===== src/rtl/serial_alu_ctrl.sv =====
// Bit-serial sequencer for a single 1-bit ALU slice: latches operands, feeds the
// slice LSB first with carry feedback, and assembles the WIDTH-bit result.
//
//  state  | meaning
//  -------+------------------------------------------------------------
//  S_IDLE | waiting for start; result/carry_out hold last operation
//  S_RUN  | one operand bit per cycle through the slice, WIDTH cycles
//  S_DONE | one-cycle done pulse; start here re-enters RUN without a gap
module serial_alu_ctrl #(
   parameter int WIDTH = 8
) (
   input  logic             clk_i,
   input  logic             rst_i,
   input  logic             start_i,
   input  logic [2:0]       mode_i,
   input  logic [WIDTH-1:0] op_a_i,
   input  logic [WIDTH-1:0] op_b_i,
   input  logic             carry_in_i,
   output logic             busy_o,
   output logic             done_o,
   output logic [WIDTH-1:0] result_o,
   output logic             carry_out_o,
   output logic [2:0]       alu_m_o,
   output logic             alu_a_o,
   output logic             alu_b_o,
   output logic             alu_c_o,
   input  logic             alu_out_i,
   input  logic             alu_next_i
);

   localparam int CW = (WIDTH > 1) ? $clog2(WIDTH) : 1;
   localparam logic [CW-1:0] CNT_LAST = CW'(WIDTH - 1);

   typedef enum logic [1:0] {
      S_IDLE = 2'd0,
      S_RUN  = 2'd1,
      S_DONE = 2'd2
   } state_t;

   state_t            state_q;
   logic [CW-1:0]     cnt_q;
   logic [WIDTH-1:0]  a_sh_q;
   logic [WIDTH-1:0]  b_sh_q;
   logic [WIDTH-1:0]  result_q;
   logic [2:0]        m_q;
   logic              cy_q;
   logic              carry_out_q;
   logic              busy_q;
   logic              done_q;

   always_ff @(posedge clk_i) begin
      if (rst_i) begin
         state_q     <= S_IDLE;
         cnt_q       <= '0;
         a_sh_q      <= '0;
         b_sh_q      <= '0;
         result_q    <= '0;
         m_q         <= 3'b000;
         cy_q        <= 1'b0;
         carry_out_q <= 1'b0;
         busy_q      <= 1'b0;
         done_q      <= 1'b0;
      end else begin
         done_q <= 1'b0;
         case (state_q)
            S_IDLE, S_DONE: begin
               if (start_i) begin
                  a_sh_q      <= op_a_i;
                  b_sh_q      <= op_b_i;
                  m_q         <= mode_i;
                  cy_q        <= carry_in_i;
                  cnt_q       <= '0;
                  result_q    <= '0;
                  carry_out_q <= 1'b0;
                  busy_q      <= 1'b1;
                  state_q     <= S_RUN;
               end else begin
                  state_q <= S_IDLE;
               end
            end
            S_RUN: begin
               // Slice output enters at the MSB so bit 0 lands at result[0] after WIDTH shifts.
               result_q <= {alu_out_i, result_q[WIDTH-1:1]};
               cy_q     <= alu_next_i;
               a_sh_q   <= a_sh_q >> 1;
               b_sh_q   <= b_sh_q >> 1;
               if (cnt_q == CNT_LAST) begin
                  carry_out_q <= alu_next_i;
                  busy_q      <= 1'b0;
                  done_q      <= 1'b1;
                  state_q     <= S_DONE;
               end else begin
                  cnt_q <= cnt_q + CW'(1);
               end
            end
            default: begin
               busy_q  <= 1'b0;
               state_q <= S_IDLE;
            end
         endcase
      end
   end

   // The carry register keeps the last 'next' after RUN, so slice inputs are gated by busy.
   assign alu_a_o     = busy_q & a_sh_q[0];
   assign alu_b_o     = busy_q & b_sh_q[0];
   assign alu_c_o     = busy_q & cy_q;
   assign alu_m_o     = m_q;
   assign busy_o      = busy_q;
   assign done_o      = done_q;
   assign result_o    = result_q;
   assign carry_out_o = carry_out_q;

endmodule

===== config.mk =====
export PLATFORM = ihp-sg13g2
export DESIGN_NAME = serial_alu_ctrl
export DESIGN_NICKNAME = d
export VERILOG_FILES = /design/src/rtl/serial_alu_ctrl.sv
export SDC_FILE = /design/constraint.sdc
export NUM_CORES = 1
export LEC_CHECK = 0
export ABC_AREA = 1
export BUFFER_PORTS_ARGS = -buffer_cell sg13g2_buf_2
export CORE_UTILIZATION = 39
export CTS_CLUSTER_DIAMETER = 30
export DETAILED_ROUTE_END_ITERATION = 7
export GPL_TIMING_DRIVEN = 0
export SLEW_MARGIN = 20
export SYNTH_ARGS = -nofsm -noshare
export SYNTH_HDL_FRONTEND = slang
export SYNTH_SLANG_ARGS = --single-unit

===== constraint.sdc =====
create_clock -name clk_i -period 1.3 [get_ports clk_i]
set_clock_uncertainty 0.2 [all_clocks]
set_input_delay 0.26 -clock clk_i [delete_from_list [all_inputs] [get_ports clk_i]]
set_output_delay 0.26 -clock clk_i [all_outputs]
set_load 0.05 [all_outputs]

# --- Yosys cells after proc, flatten, opt, wreduce, memory -nomap -nowiden ---
# Index checks and enable logic that the tools add are counted.
op_classes:
  eq_ne: 6
  n_bitwise: 4
  muxes: 21
  addsub: 1
  n_reduce_logical: 9
ops:
  columns: ["op", "count"]
  rows:
  - ["case mux 8 bit (2 select lines)", 3]
  - ["2-to-1 mux 8 bit", 3]
  - ["2-to-1 mux 1 bit", 7]
  - ["2-to-1 mux 3 bit", 2]
  - ["inequality test 2 bit (second input constant)", 3]
  - ["case mux 1 bit (2 select lines)", 3]
  - ["case mux 3 bit (2 select lines)", 1]
  - ["AND reduction 2 bit", 3]
  - ["AND reduction 3 bit", 2]
  - ["case mux 2 bit (2 select lines)", 1]
  - ["OR reduction 2 bit", 2]
  - ["adder 3 x 1 -> 3 bit (second input constant)", 1]
  - ["bitwise AND 1 bit", 3]
  - ["equality test 3 bit (second input constant)", 1]
  - ["equality test 2 x 1 -> 1 bit (second input constant)", 1]
  - ["equality test 2 bit (second input constant)", 1]
  - ["zero test 2 bit", 1]
  - ["2-to-1 mux 2 bit", 1]
  - ["nonzero test 2 bit", 1]
  - ["NOT 1 bit", 1]
totals:
  regBits: 36
  input_bits: 25

# --- Logic depth before layout (Yosys ltp) ---
# Gate-level depths: netlist of run 1.
depth:
  word_depth: 4
  depth_mapped: 8

# --- Worst setup path after synthesis of run 1 ---
# No wires, ideal clock.
synth_timing:
  path_type: "register -> output"
  startpoint: "register busy_q, in the netlist busy_o"
  endpoint: "output port alu_c_o"
  t_arrival_ps: 596
  path_stages_with_launch: 3
  setup_slack_ps: 244
  cell_sequence: "dfrbpq_1 -> nand2_1 -> inv_1"
synth_via:
  elab_chain_len: 1
synth_rtl:
  columns: ["item", "line", "rtl"]
  rows:
  - ["start, declared", "48", "logic busy_q;"]
  - ["start signal, assigned", "61", "busy_q <= 1'b0;"]
  - ["start signal, assigned", "75", "busy_q <= 1'b1;"]
  - ["start signal, assigned", "89", "busy_q <= 1'b0;"]
  - ["bitwise AND 1 bit", "107", "assign alu_c_o = busy_q & cy_q;"]
  - ["end, declared", "26", "output logic alu_c_o,"]
# Every way passes these cells.

# --- Worst setup path after layout of run 1 ---
layout_timing:
  startpoint: "register state_q[0]"
  endpoint: "register b_sh_q[2]"
layout_via:
  elab_chain_len: 4
layout_rtl:
  columns: ["item", "line", "rtl"]
  rows:
  - ["start, declared", "40", "state_t state_q;"]
  - ["start signal, assigned", "53", "state_q <= S_IDLE;"]
  - ["start signal, assigned", "76", "state_q <= S_RUN;"]
  - ["start signal, assigned", "78", "state_q <= S_IDLE;"]
  - ["equality test 2 bit or zero test 2 bit (tied branches)", "65", "case (state_q)"]
  - ["OR reduction 2 bit", "65", null]
  - ["inequality test 2 bit (no line) or nonzero test 2 bit (tied branches)", null, null]
  - ["AND reduction 2 bit (no line)", null, null]
  - ["end signal, assigned", "69", "b_sh_q <= op_b_i;"]
  - ["end signal, assigned", "86", "b_sh_q <= b_sh_q >> 1;"]
  - ["end, declared", "43", "logic [WIDTH-1:0] b_sh_q;"]
# Several ways; a longest one is shown, not always the timed one.
# A chain may end at the register's enable or synchronous reset.

==> run metrics, run 1 <==
run status=finished, final reports clean; WHS Endpoint=b_sh_q[7]; crit path max-delay cell type=dfrbpq_1; syn avg cell area=17.74 um2; Max Freq=824.3 MHz; HPWL after detailed placement=4.239 mm; Slew HR=92.91%; XOR/XNOR Fraction of Synth Area=0%; Lkg Pwr=219.7 nW; sequential share of the synthesized area=just over 60%; worst hold path type=input port to flip-flop; Area Growth Syn to Fin=31.59%; final hold vios=0; Clock Root Buffer=buf_4; most common library cell in the layout ignoring fill and taps=buf_2; Top Ports=42; CTS sink count=36; gr usage total=5.568%; Max Slew Vio Count=0; post-route ant nets=0; cts bufs inserted=9; Synth top area share=between 60 and 70%; peak supply drop=about 0.0096 V; number of max-fanout violations in the final report=0; Area contributors post-synth=dfrbpq_1 (62%), a22oi_1 (9.2%), a21oi_1 (8.0%); H-Tree Depth=3; cells after synthesis=160; initial antenna violation count=0; R2R setup slack=0.09 ns; CP peak stage delay=0.18 ns; Max Root-Sink Buffers=2; I/O Buffers=41; CP Capture Type=flip-flop; # rows=22; drt wl/cell=20.93 um; fin nets=283; largest area contributor in the netlist=dfrbpq_1; Simple-Gate Fraction of Synth Area=about an eighth; main combinational cell family by area after synthesis=compound AO/OA/AOI/OAI gates; hold-critical path depth=3; type of the worst setup path=flip-flop to flip-flop; die area=0.01447 mm2; mapped cell area=between 0.002 and 0.003 mm2; Clk Latency, worst-skew pair=0.23 ns; Reg clk slew, reported paths=0.04 ns; share of cells above drive strength 1=25.38%; vias in the first global route=roughly 1.4k; Worst EP arrival=1.11 ns; reg2reg start=state_q[0]; Yosys warnings=1; ANT cells=0; via count=roughly 1.3k; Initial Util=40.16%; crit path time final=1.213 ns; hold wc startpoint=op_b_i[7]; Post-CTS Hold Fix Bufs=0; largest net degree at the start of global routing=9; PD cells=623.0 mW/mm2; post-synthesis compound-gate area fraction=slightly below 20%; Util after Layout=52.85%; via-per-instance ratio=5.008; CTS tree=built; Die X=120.3 um; #FFs+latches synth=36; transition time of the tightest slew-check pin=roughly 0.18 ns; worst reg2reg endpoint=b_sh_q[2]; global-route wire length before repair=between 8 and 9 mm; cells on worst reg2reg path=7; final hold slack=about 0.028 ns; count of final setup violators=0; Routed WL=5.441 mm; gr ovfl total=0; Cell variety after synth=19; DRT iter0 DRCs=76; tap cell count=0; startpoint class of the critical path=flip-flop; setup_tns=0 ns; residual DRC count=0; DR pass1 iterations=4; core area=just over 0.007 mm2; most frequent cells in the layout=buf_2 (46), dfrbpq_1 (36), tiehi (36); Worst Path Required=1.20 ns; GPL Wtd Cong=0.4750; fill count=426; Pwr Total=2.326 mW; Tcrit/Tclk final=93.32%; die height=120.3 um; CP max FO=8; max_cap viols=0; sequence of cells on the critical path=inv_2, nor2_2, buf_8, buf_2, buf_1, a22oi_1, a21oi_1; proportion of synthesized area in mux cells=0%
-- final cells by class --
cell class                 instances  area (um2)  share of cell area, %
timing repair buffer              52       486.3                  13.02
sequential                        36        1764                  47.23
inverter                          12       79.83                  2.138
buffer                             9       85.28                  2.284
multi-input combinational        102       905.4                  24.25
clock buffer                       9       130.6                  3.499
clock inverter                     4       21.77                 0.5831
tie                               36       261.3                  6.997
-- state kept, by name, indices dropped and copies added (netlist names) --
name         cells
b_sh_q           8
result_o         8
carry_out_o      1
cy_q             1
alu_m_o          3
cnt_q            3
done_o           1
a_sh_q           8
state_q          2
busy_o           1
-- logic make-up after synthesis --
logic type      Yosys count
simple gates             46
buf+inv                  21
other cells               1
flops                    36
compound gates           56
-- Yosys cell counts (all sizes together) --
cell type	instances
buf	9
nor2	14
nand2b	1
nand3	3
dfrbpq	36
tiehi	1
inv	12
a22oi	24
nor2b	2
a21oi	25
o21ai	7
nor3	1
nand2	25
-- how the worst max path moves through the flow --
stage | end | cells past startpoint | slack (ns) | startpoint
3_5_place_dp | b_sh_q[2] | 7 | -0.08 | start_i
2_1_floorplan | alu_c_o | 2 | 0.24 | busy_o
3_3_place_gp | b_sh_q[5] | 6 | 0.07 | start_i
5_1_grt | b_sh_q[5] | 7 | -0.00005 | state_q[0]
6_report | b_sh_q[2] | 7 | 0.09 | state_q[0]
4_1_cts | b_sh_q[2] | 7 | 0.01 | state_q[0]
-- worst max-delay path: cells and delay by family (launching register included) --
kind            cells  cell delay [ns]
compound gates      2             0.19
simple gates        1             0.10
flops               1             0.18
buf+inv             4             0.40
-- through the flow --
step / cells / area [um2] / worst slack (ns)
after CTS: 259 / 3694 / 0.01452
after global routing: 260 / 3734 / -0.00005262
after global placement: 236 / 3464 / 0.07476
final: 260 / 3734 / 0.08687
after floorplan: 195 / 3092 / 0.2441
after detailed placement: 246 / 3536 / -0.08244
-- power breakdown --
group | internal [mW] | switching (mW)
clock network | 0.263 | 0.270
logic | 0.0824 | 0.131
registers | 1.56 | 0.0192
total | 1.91 | 0.420
-- metal layers --
| layer | up-vias | global-route usage, % | routed length, um |
|---|---|---|---|
| Metal5 | - | 0 | 0 |
| Metal4 | 0 | 0 | 96 |
| Metal3 | 16 | 8.298 | 2255 |
| Metal2 | 542 | 14.75 | 3090 |
| Metal1 | 744 | - | - |
-- what timing repair did --
item,in CTS,in global routing
setup buffers,0,1
setup endpoints to repair,16,18
gates resized for setup,3,7
Note: power is estimated with default switching activity, not from simulation.
==> inputs of run 2 (changes only) <==
--- a/config.mk
+++ b/config.mk
@@ -5,12 +5,13 @@
 export SDC_FILE = /design/constraint.sdc
 export NUM_CORES = 1
 export LEC_CHECK = 0
-export ABC_AREA = 1
 export BUFFER_PORTS_ARGS = -buffer_cell sg13g2_buf_2
 export CORE_UTILIZATION = 39
 export CTS_CLUSTER_DIAMETER = 30
+export CTS_CLUSTER_SIZE = 7
 export DETAILED_ROUTE_END_ITERATION = 7
 export GPL_TIMING_DRIVEN = 0
+export SKIP_CTS_REPAIR_TIMING = 1
 export SLEW_MARGIN = 20
 export SYNTH_ARGS = -nofsm -noshare
 export SYNTH_HDL_FRONTEND = slang
==> run 2 against run 1 <==
Compared with the run above: register-to-register slack barely moved; area after synthesis increased by 9.1%; worst setup slack lost 0.015 ns; via count is 16% higher; non-clock buffer count up 12; critical path depth unchanged; total power up 1.0%; highest routed layer unchanged.
==> run metrics, run 2 <==
run status=finished, final reports clean; R2R setup slack=0.07 ns; Pwr Total=roughly 2.4 mW; ANT cells=0; Setup crit start=state_q[0]; die height=roughly 120 um; CP max FO=8; peak supply drop=0.006558 V; reg2reg start=state_q[0]; Synth top area share=around 57%; type of the worst setup path=flip-flop to flip-flop; via count=1509; crit path capture=result_o[7]; delay-heaviest family, CP=buffers and inverters; unrepaired setup endpoints after global routing=false; share of cells above drive strength 1=24.82%; largest area contributor in the netlist=dfrbpq_1; die area=approximately 0.015 mm2; Metal3 Use GR=8.303%; Crit path depth=7; GR Layer Usage Metal4=0%; initial antenna violation count=0; most common library cell in the layout ignoring fill and taps=buf_2; cells after synthesis=roughly 170; #FFs+latches synth=36; Lkg Pwr=247.7 nW; worst reg2reg endpoint=result_o[7]; sequential share of the synthesized area=56.95%; Reg clk slew, reported paths=0.04 ns; setup_tns=0 ns; largest net degree at the start of global routing=9; # rows=23; Max Slew Vio Count=0; mapped cell area=0.003097 mm2; worst hold path type=input port to flip-flop; final hold vios=0; HPWL after detailed placement=4.935 mm; residual DRC count=0; Finished Layout Cells=about 280; Slew HR=89.19%; Worst EP arrival=1.12 ns; CP peak stage delay=around 0.22 ns; max_cap viols=0; GPL Wtd Cong=0.4709; Yosys warnings=1; tap cell count=0; Max Root-Sink Buffers=2; Post-synth top cells=dfrbpq_1 (36), a21oi_1 (31), nand3_1 (28), nand2_1 (18), a22oi_1 (14); count of final setup violators=0; core area=0.007720 mm2; cells on worst reg2reg path=7; DR pass1 iterations=5; H-Tree Depth=3; via-per-instance ratio=5.428; Max Freq=814.5 MHz; Clock Root Buffer=buf_4; global routing's busiest layer=Metal2; Placed Instances=263; CP Capture Type=flip-flop; Cell variety after synth=25; Area Growth Syn to Fin=29.99%; startpoint class of the critical path=flip-flop; drt wl/cell=22.78 um; DRT iter0 DRCs=95; most frequent cells in the layout=buf_2 (48), tiehi (36), dfrbpq_1 (35); syn avg cell area=17.90 um2; crit path max-delay cell type=dfrbpq_2; post-route ant nets=0; crit path time final=1.228 ns; Tcrit/Tclk final=a little over nine tenths; PD cells=583.9 mW/mm2; Area contributors post-synth=dfrbpq_1 (57%), a21oi_1 (9.1%), nand3_1 (8.2%); Die X=124.1 um; GR Util Metal2=between 15 and 20%; sequence of cells on the critical path=nor2b_2, buf_8, buf_4, buf_8, buf_2, nand2_1, a21oi_1; CP bufs+invs=4; vias in the first global route=around 1.6k; final hold slack=0.006332 ns; Util after Layout=52.15%; Top Ports=42; CP dominant cell by count=buf_8; Primary FF master, synth=dfrbpq_1; transition time of the tightest slew-check pin=~0.27 ns; cts bufs inserted=9; gr usage total=approximately 6%; global-route wire length before repair=9.820 mm; CTS tree=built; Worst Path Required=1.19 ns; Routed WL=roughly 6.3 mm; fin nets=301; CTS sink count=36; Initial Util=40.12%; most frequent cell after synthesis=dfrbpq_1; I/O Buffers=40; Clk Latency, worst-skew pair=around 0.22 ns; number of max-fanout violations in the final report=0; gr ovfl total=0
[run 2: cell count changes after synthesis, moves of 3 or more]
cell     change
a21oi_1      +6
buf_1        +3
a22oi_1     -10
nor2_1       -9
buf_8        +5
inv_2        -3
nand2_1      -6
o21ai_1      -6
nand3_1     +25
[run 2: worst min path at each step]
| stage | startpoint | end | depth (start not counted) |
|---|---|---|---|
| global route | mode_i[2] | alu_m_o[2] | 3 |
| global placement | alu_m_o[1] | alu_m_o[1] | 2 |
| detailed placement | alu_m_o[2] | alu_m_o[2] | 2 |
| finish | mode_i[0] | alu_m_o[0] | 3 |
| CTS | rst_i | done_o | 2 |
| floorplan | a_sh_q[0] | a_sh_q[0] | 2 |
[run 2: cell type report]
| type | instances | area [um2] |
|---|---|---|
| plain buffers | 16 | 210.5 |
| clock inverters | 4 | 21.77 |
| fillers | 458 | 3694 |
| clock buffers | 9 | 130.6 |
| inverters | 6 | 32.66 |
| repair buffers | 57 | 520.7 |
| multi-input cells | 114 | 1083 |
| tie cells | 36 | 261.3 |
| flip-flops and latches | 36 | 1765 |
[run 2: report_power, final]
| group | total (mW) | internal [mW] | switching [mW] |
|---|---|---|---|
| logic | 0.246 | 0.104 | 0.142 |
| registers | 1.58 | 1.56 | 0.0187 |
| clock network | 0.526 | 0.263 | 0.263 |
[run 2: routing by layer]
metal,wire length (um),part of all wire [%]
Metal2,3656,58
Metal3,2548,40
Metal5,0,0
Metal4,129,2.0
[run 2: cell families (layout without fill, tap and decap cells)]
kind of cell | Yosys count | count (layout) | synth area share, %
DFF | 36 | 36 | 56.95
other | 1 | 36 | 0.2344
muxes | 1 | 1 | 0.5859
AOI/OAI and AO/OA | 49 | 49 | 15.63
and+or+nand+nor | 64 | 64 | 18.75
buffers and inverters | 22 | 92 | 7.851
[run 2: tightest hold or removal path: cells and delay by family]
kind / cells / cell delay [ns]
buffers and inverters: 1 / 0.06
AOI/OAI and AO/OA: 1 / 0.05
and+or+nand+nor: 1 / 0.03
[run 2: per-stage QoR]
stage,setup WS [ns],instance area (um2)
CTS,-0.1552,3975
detailed placement,-0.1326,3823
global route,0.003002,4026
finish,0.07219,4026
floorplan,0.1090,3351
global placement,0.08829,3714
==> inputs of run 3 (changes only) <==
--- a/config.mk
+++ b/config.mk
@@ -5,6 +5,7 @@
 export SDC_FILE = /design/constraint.sdc
 export NUM_CORES = 1
 export LEC_CHECK = 0
+export ABC_AREA = 1
 export BUFFER_PORTS_ARGS = -buffer_cell sg13g2_buf_2
 export CORE_UTILIZATION = 39
 export CTS_CLUSTER_DIAMETER = 30
==> run 3 against run 2 <==
Compared with the run above: final area is 7.2% lower; clock power hardly changed; sequential power hardly changed; non-clock buffer count is 13 lower; final cell count is 6.8% lower; worst setup slack better by 0.023 ns; total power is 1.1% lower.
==> run metrics, run 3 (same netlist as run 1, synthesis figures left out) <==
run status=finished, final reports clean; Initial Util=between 40% and 50%; Top Ports=42; H-Tree Depth=3; HPWL after detailed placement=approximately 4.2 mm; crit path time final=1.205 ns; Clock Root Buffer=buf_4; crit path max-delay cell type=dfrbpq_1; most frequent cells in the layout=buf_2 (46), dfrbpq_1 (36), tiehi (36); Max Slew Vio Count=0; final hold vios=0; multi-input logic area=905.4 um2; gr ovfl total=0; global-route wire length before repair=8.647 mm; Metal2 WL=3.096 mm; CP Capture Type=flip-flop; fin nets=282; ANT cells=0; Worst EP arrival=about 1.1 ns; Reg clk slew, reported paths=0.04 ns; Worst Path Required=1.20 ns; number of max-fanout violations in the final report=0; drt wl/cell=20.89 um; Area Growth Syn to Fin=31.65%; delay-heaviest family, CP=buffers and inverters; PD cells=622.4 mW/mm2; most common library cell in the layout ignoring fill and taps=buf_2; CP bufs+invs=4; Metal3 WL post-DR=2.263 mm; CP max FO=8; gr usage total=under 10%; residual DRC count=0; via-per-instance ratio=5.019; die height=around 120 um; Top Layer Used=Metal4; vias in the first global route=1414; transition time of the tightest slew-check pin=0.1731 ns; Die X=120.3 um; Metal4 routed WL=approximately 51 um; Routed WL=5.411 mm; initial antenna violation count=0; fill count=423; max_cap viols=0; final hold slack=0.02899 ns; count of final setup violators=0; post-route ant nets=0; peak supply drop=about 0.0095 V; Clk Latency, worst-skew pair=about 0.23 ns; cts bufs inserted=9; core area=0.007065 mm2; Util after Layout=52.88%; CP peak stage delay=0.18 ns; I/O Buffers=41; tap cell count=0; sequence of cells on the critical path=inv_2, nor2_2, buf_8, buf_2, buf_1, a22oi_1, a21oi_1; CTS tree=built; startpoint class of the critical path=flip-flop; register area=about 0.0018 mm2; Slew HR=93.10%; die area=0.01447 mm2; worst hold path type=input port to flip-flop; Lkg Pwr=220.4 nW; Max Freq=830.0 MHz; DRT iter0 DRCs=between 60 and 70; GPL Wtd Cong=between 0.4 and 0.5; share of cells above drive strength 1=25.48%; type of the worst setup path=flip-flop to flip-flop; Tcrit/Tclk final=approximately 93%; DR pass1 iterations=4; largest net degree at the start of global routing=9; via count=1300; CTS sink count=36; Max Root-Sink Buffers=2; # rows=22; unrepaired setup endpoints after global routing=false
[run 3: changes by cell type in the layout (fill, tap and decap cells not counted), moves of 6 or more]
cell,before,now
nand2_1,18,24
a22oi_1,14,24
nor2_1,4,13
nand3_1,28,3
o21ai_1,1,7
buf_1,16,9
a21oi_1,31,25
[run 3: worst paths after layout]
| check | slack [ns] | end | cells past startpoint | from |
|---|---|---|---|---|
| worst max-delay path | 0.1 | b_sh_q[2] | 7 | state_q[0] |
| worst min register to register | 0.09 | alu_m_o[2] | 2 | alu_m_o[2] |
| worst max register to register | 0.1 | b_sh_q[2] | 7 | state_q[0] |
| worst min-delay path | 0.03 | b_sh_q[7] | 3 | op_b_i[7] |
[run 3: where the power goes]
group / internal (mW) / switching (mW)
registers: 1.56 / 0.0193
clock network: 0.263 / 0.266
logic: 0.0845 / 0.131
[run 3: worst register-to-register path, delay by kind of cell, from the launching register on]
family	cells	stage delay (ns)
and+or+nand+nor	1	0.09
AOI/OAI and AO/OA	2	0.19
buffers and inverters	4	0.41
DFF	1	0.18
[run 3: cell type report]
type | instances | area share (%)
clock buffers | 9 | 3.497
clock inverters | 4 | 0.5828
multi-input cells | 102 | 24.24
repair buffers | 51 | 13.06
inverters | 12 | 2.137
plain buffers | 9 | 2.283
flip-flops and latches | 36 | 47.21
tie cells | 36 | 6.994
[run 3: metal layers]
metal   track usage (%)  vias up
Metal4                0        0
Metal5                0        -
Metal1                -      740
Metal2            14.78      549
Metal3            8.298       11
[run 3: per-stage QoR]
stage	setup TNS, ns	area, um2	setup WS (ns)	power, mW	instances
finish	0	3736	0.09513	2.325	259
global route	0	3736	0.002741	2.416	259
CTS	-0.8456	3689	-0.08224	2.328	259
detailed placement	-0.8410	3536	-0.08244	1.799	246
global placement	0	3464	0.07476	1.785	236
floorplan	0	3092	0.2441	1.720	195
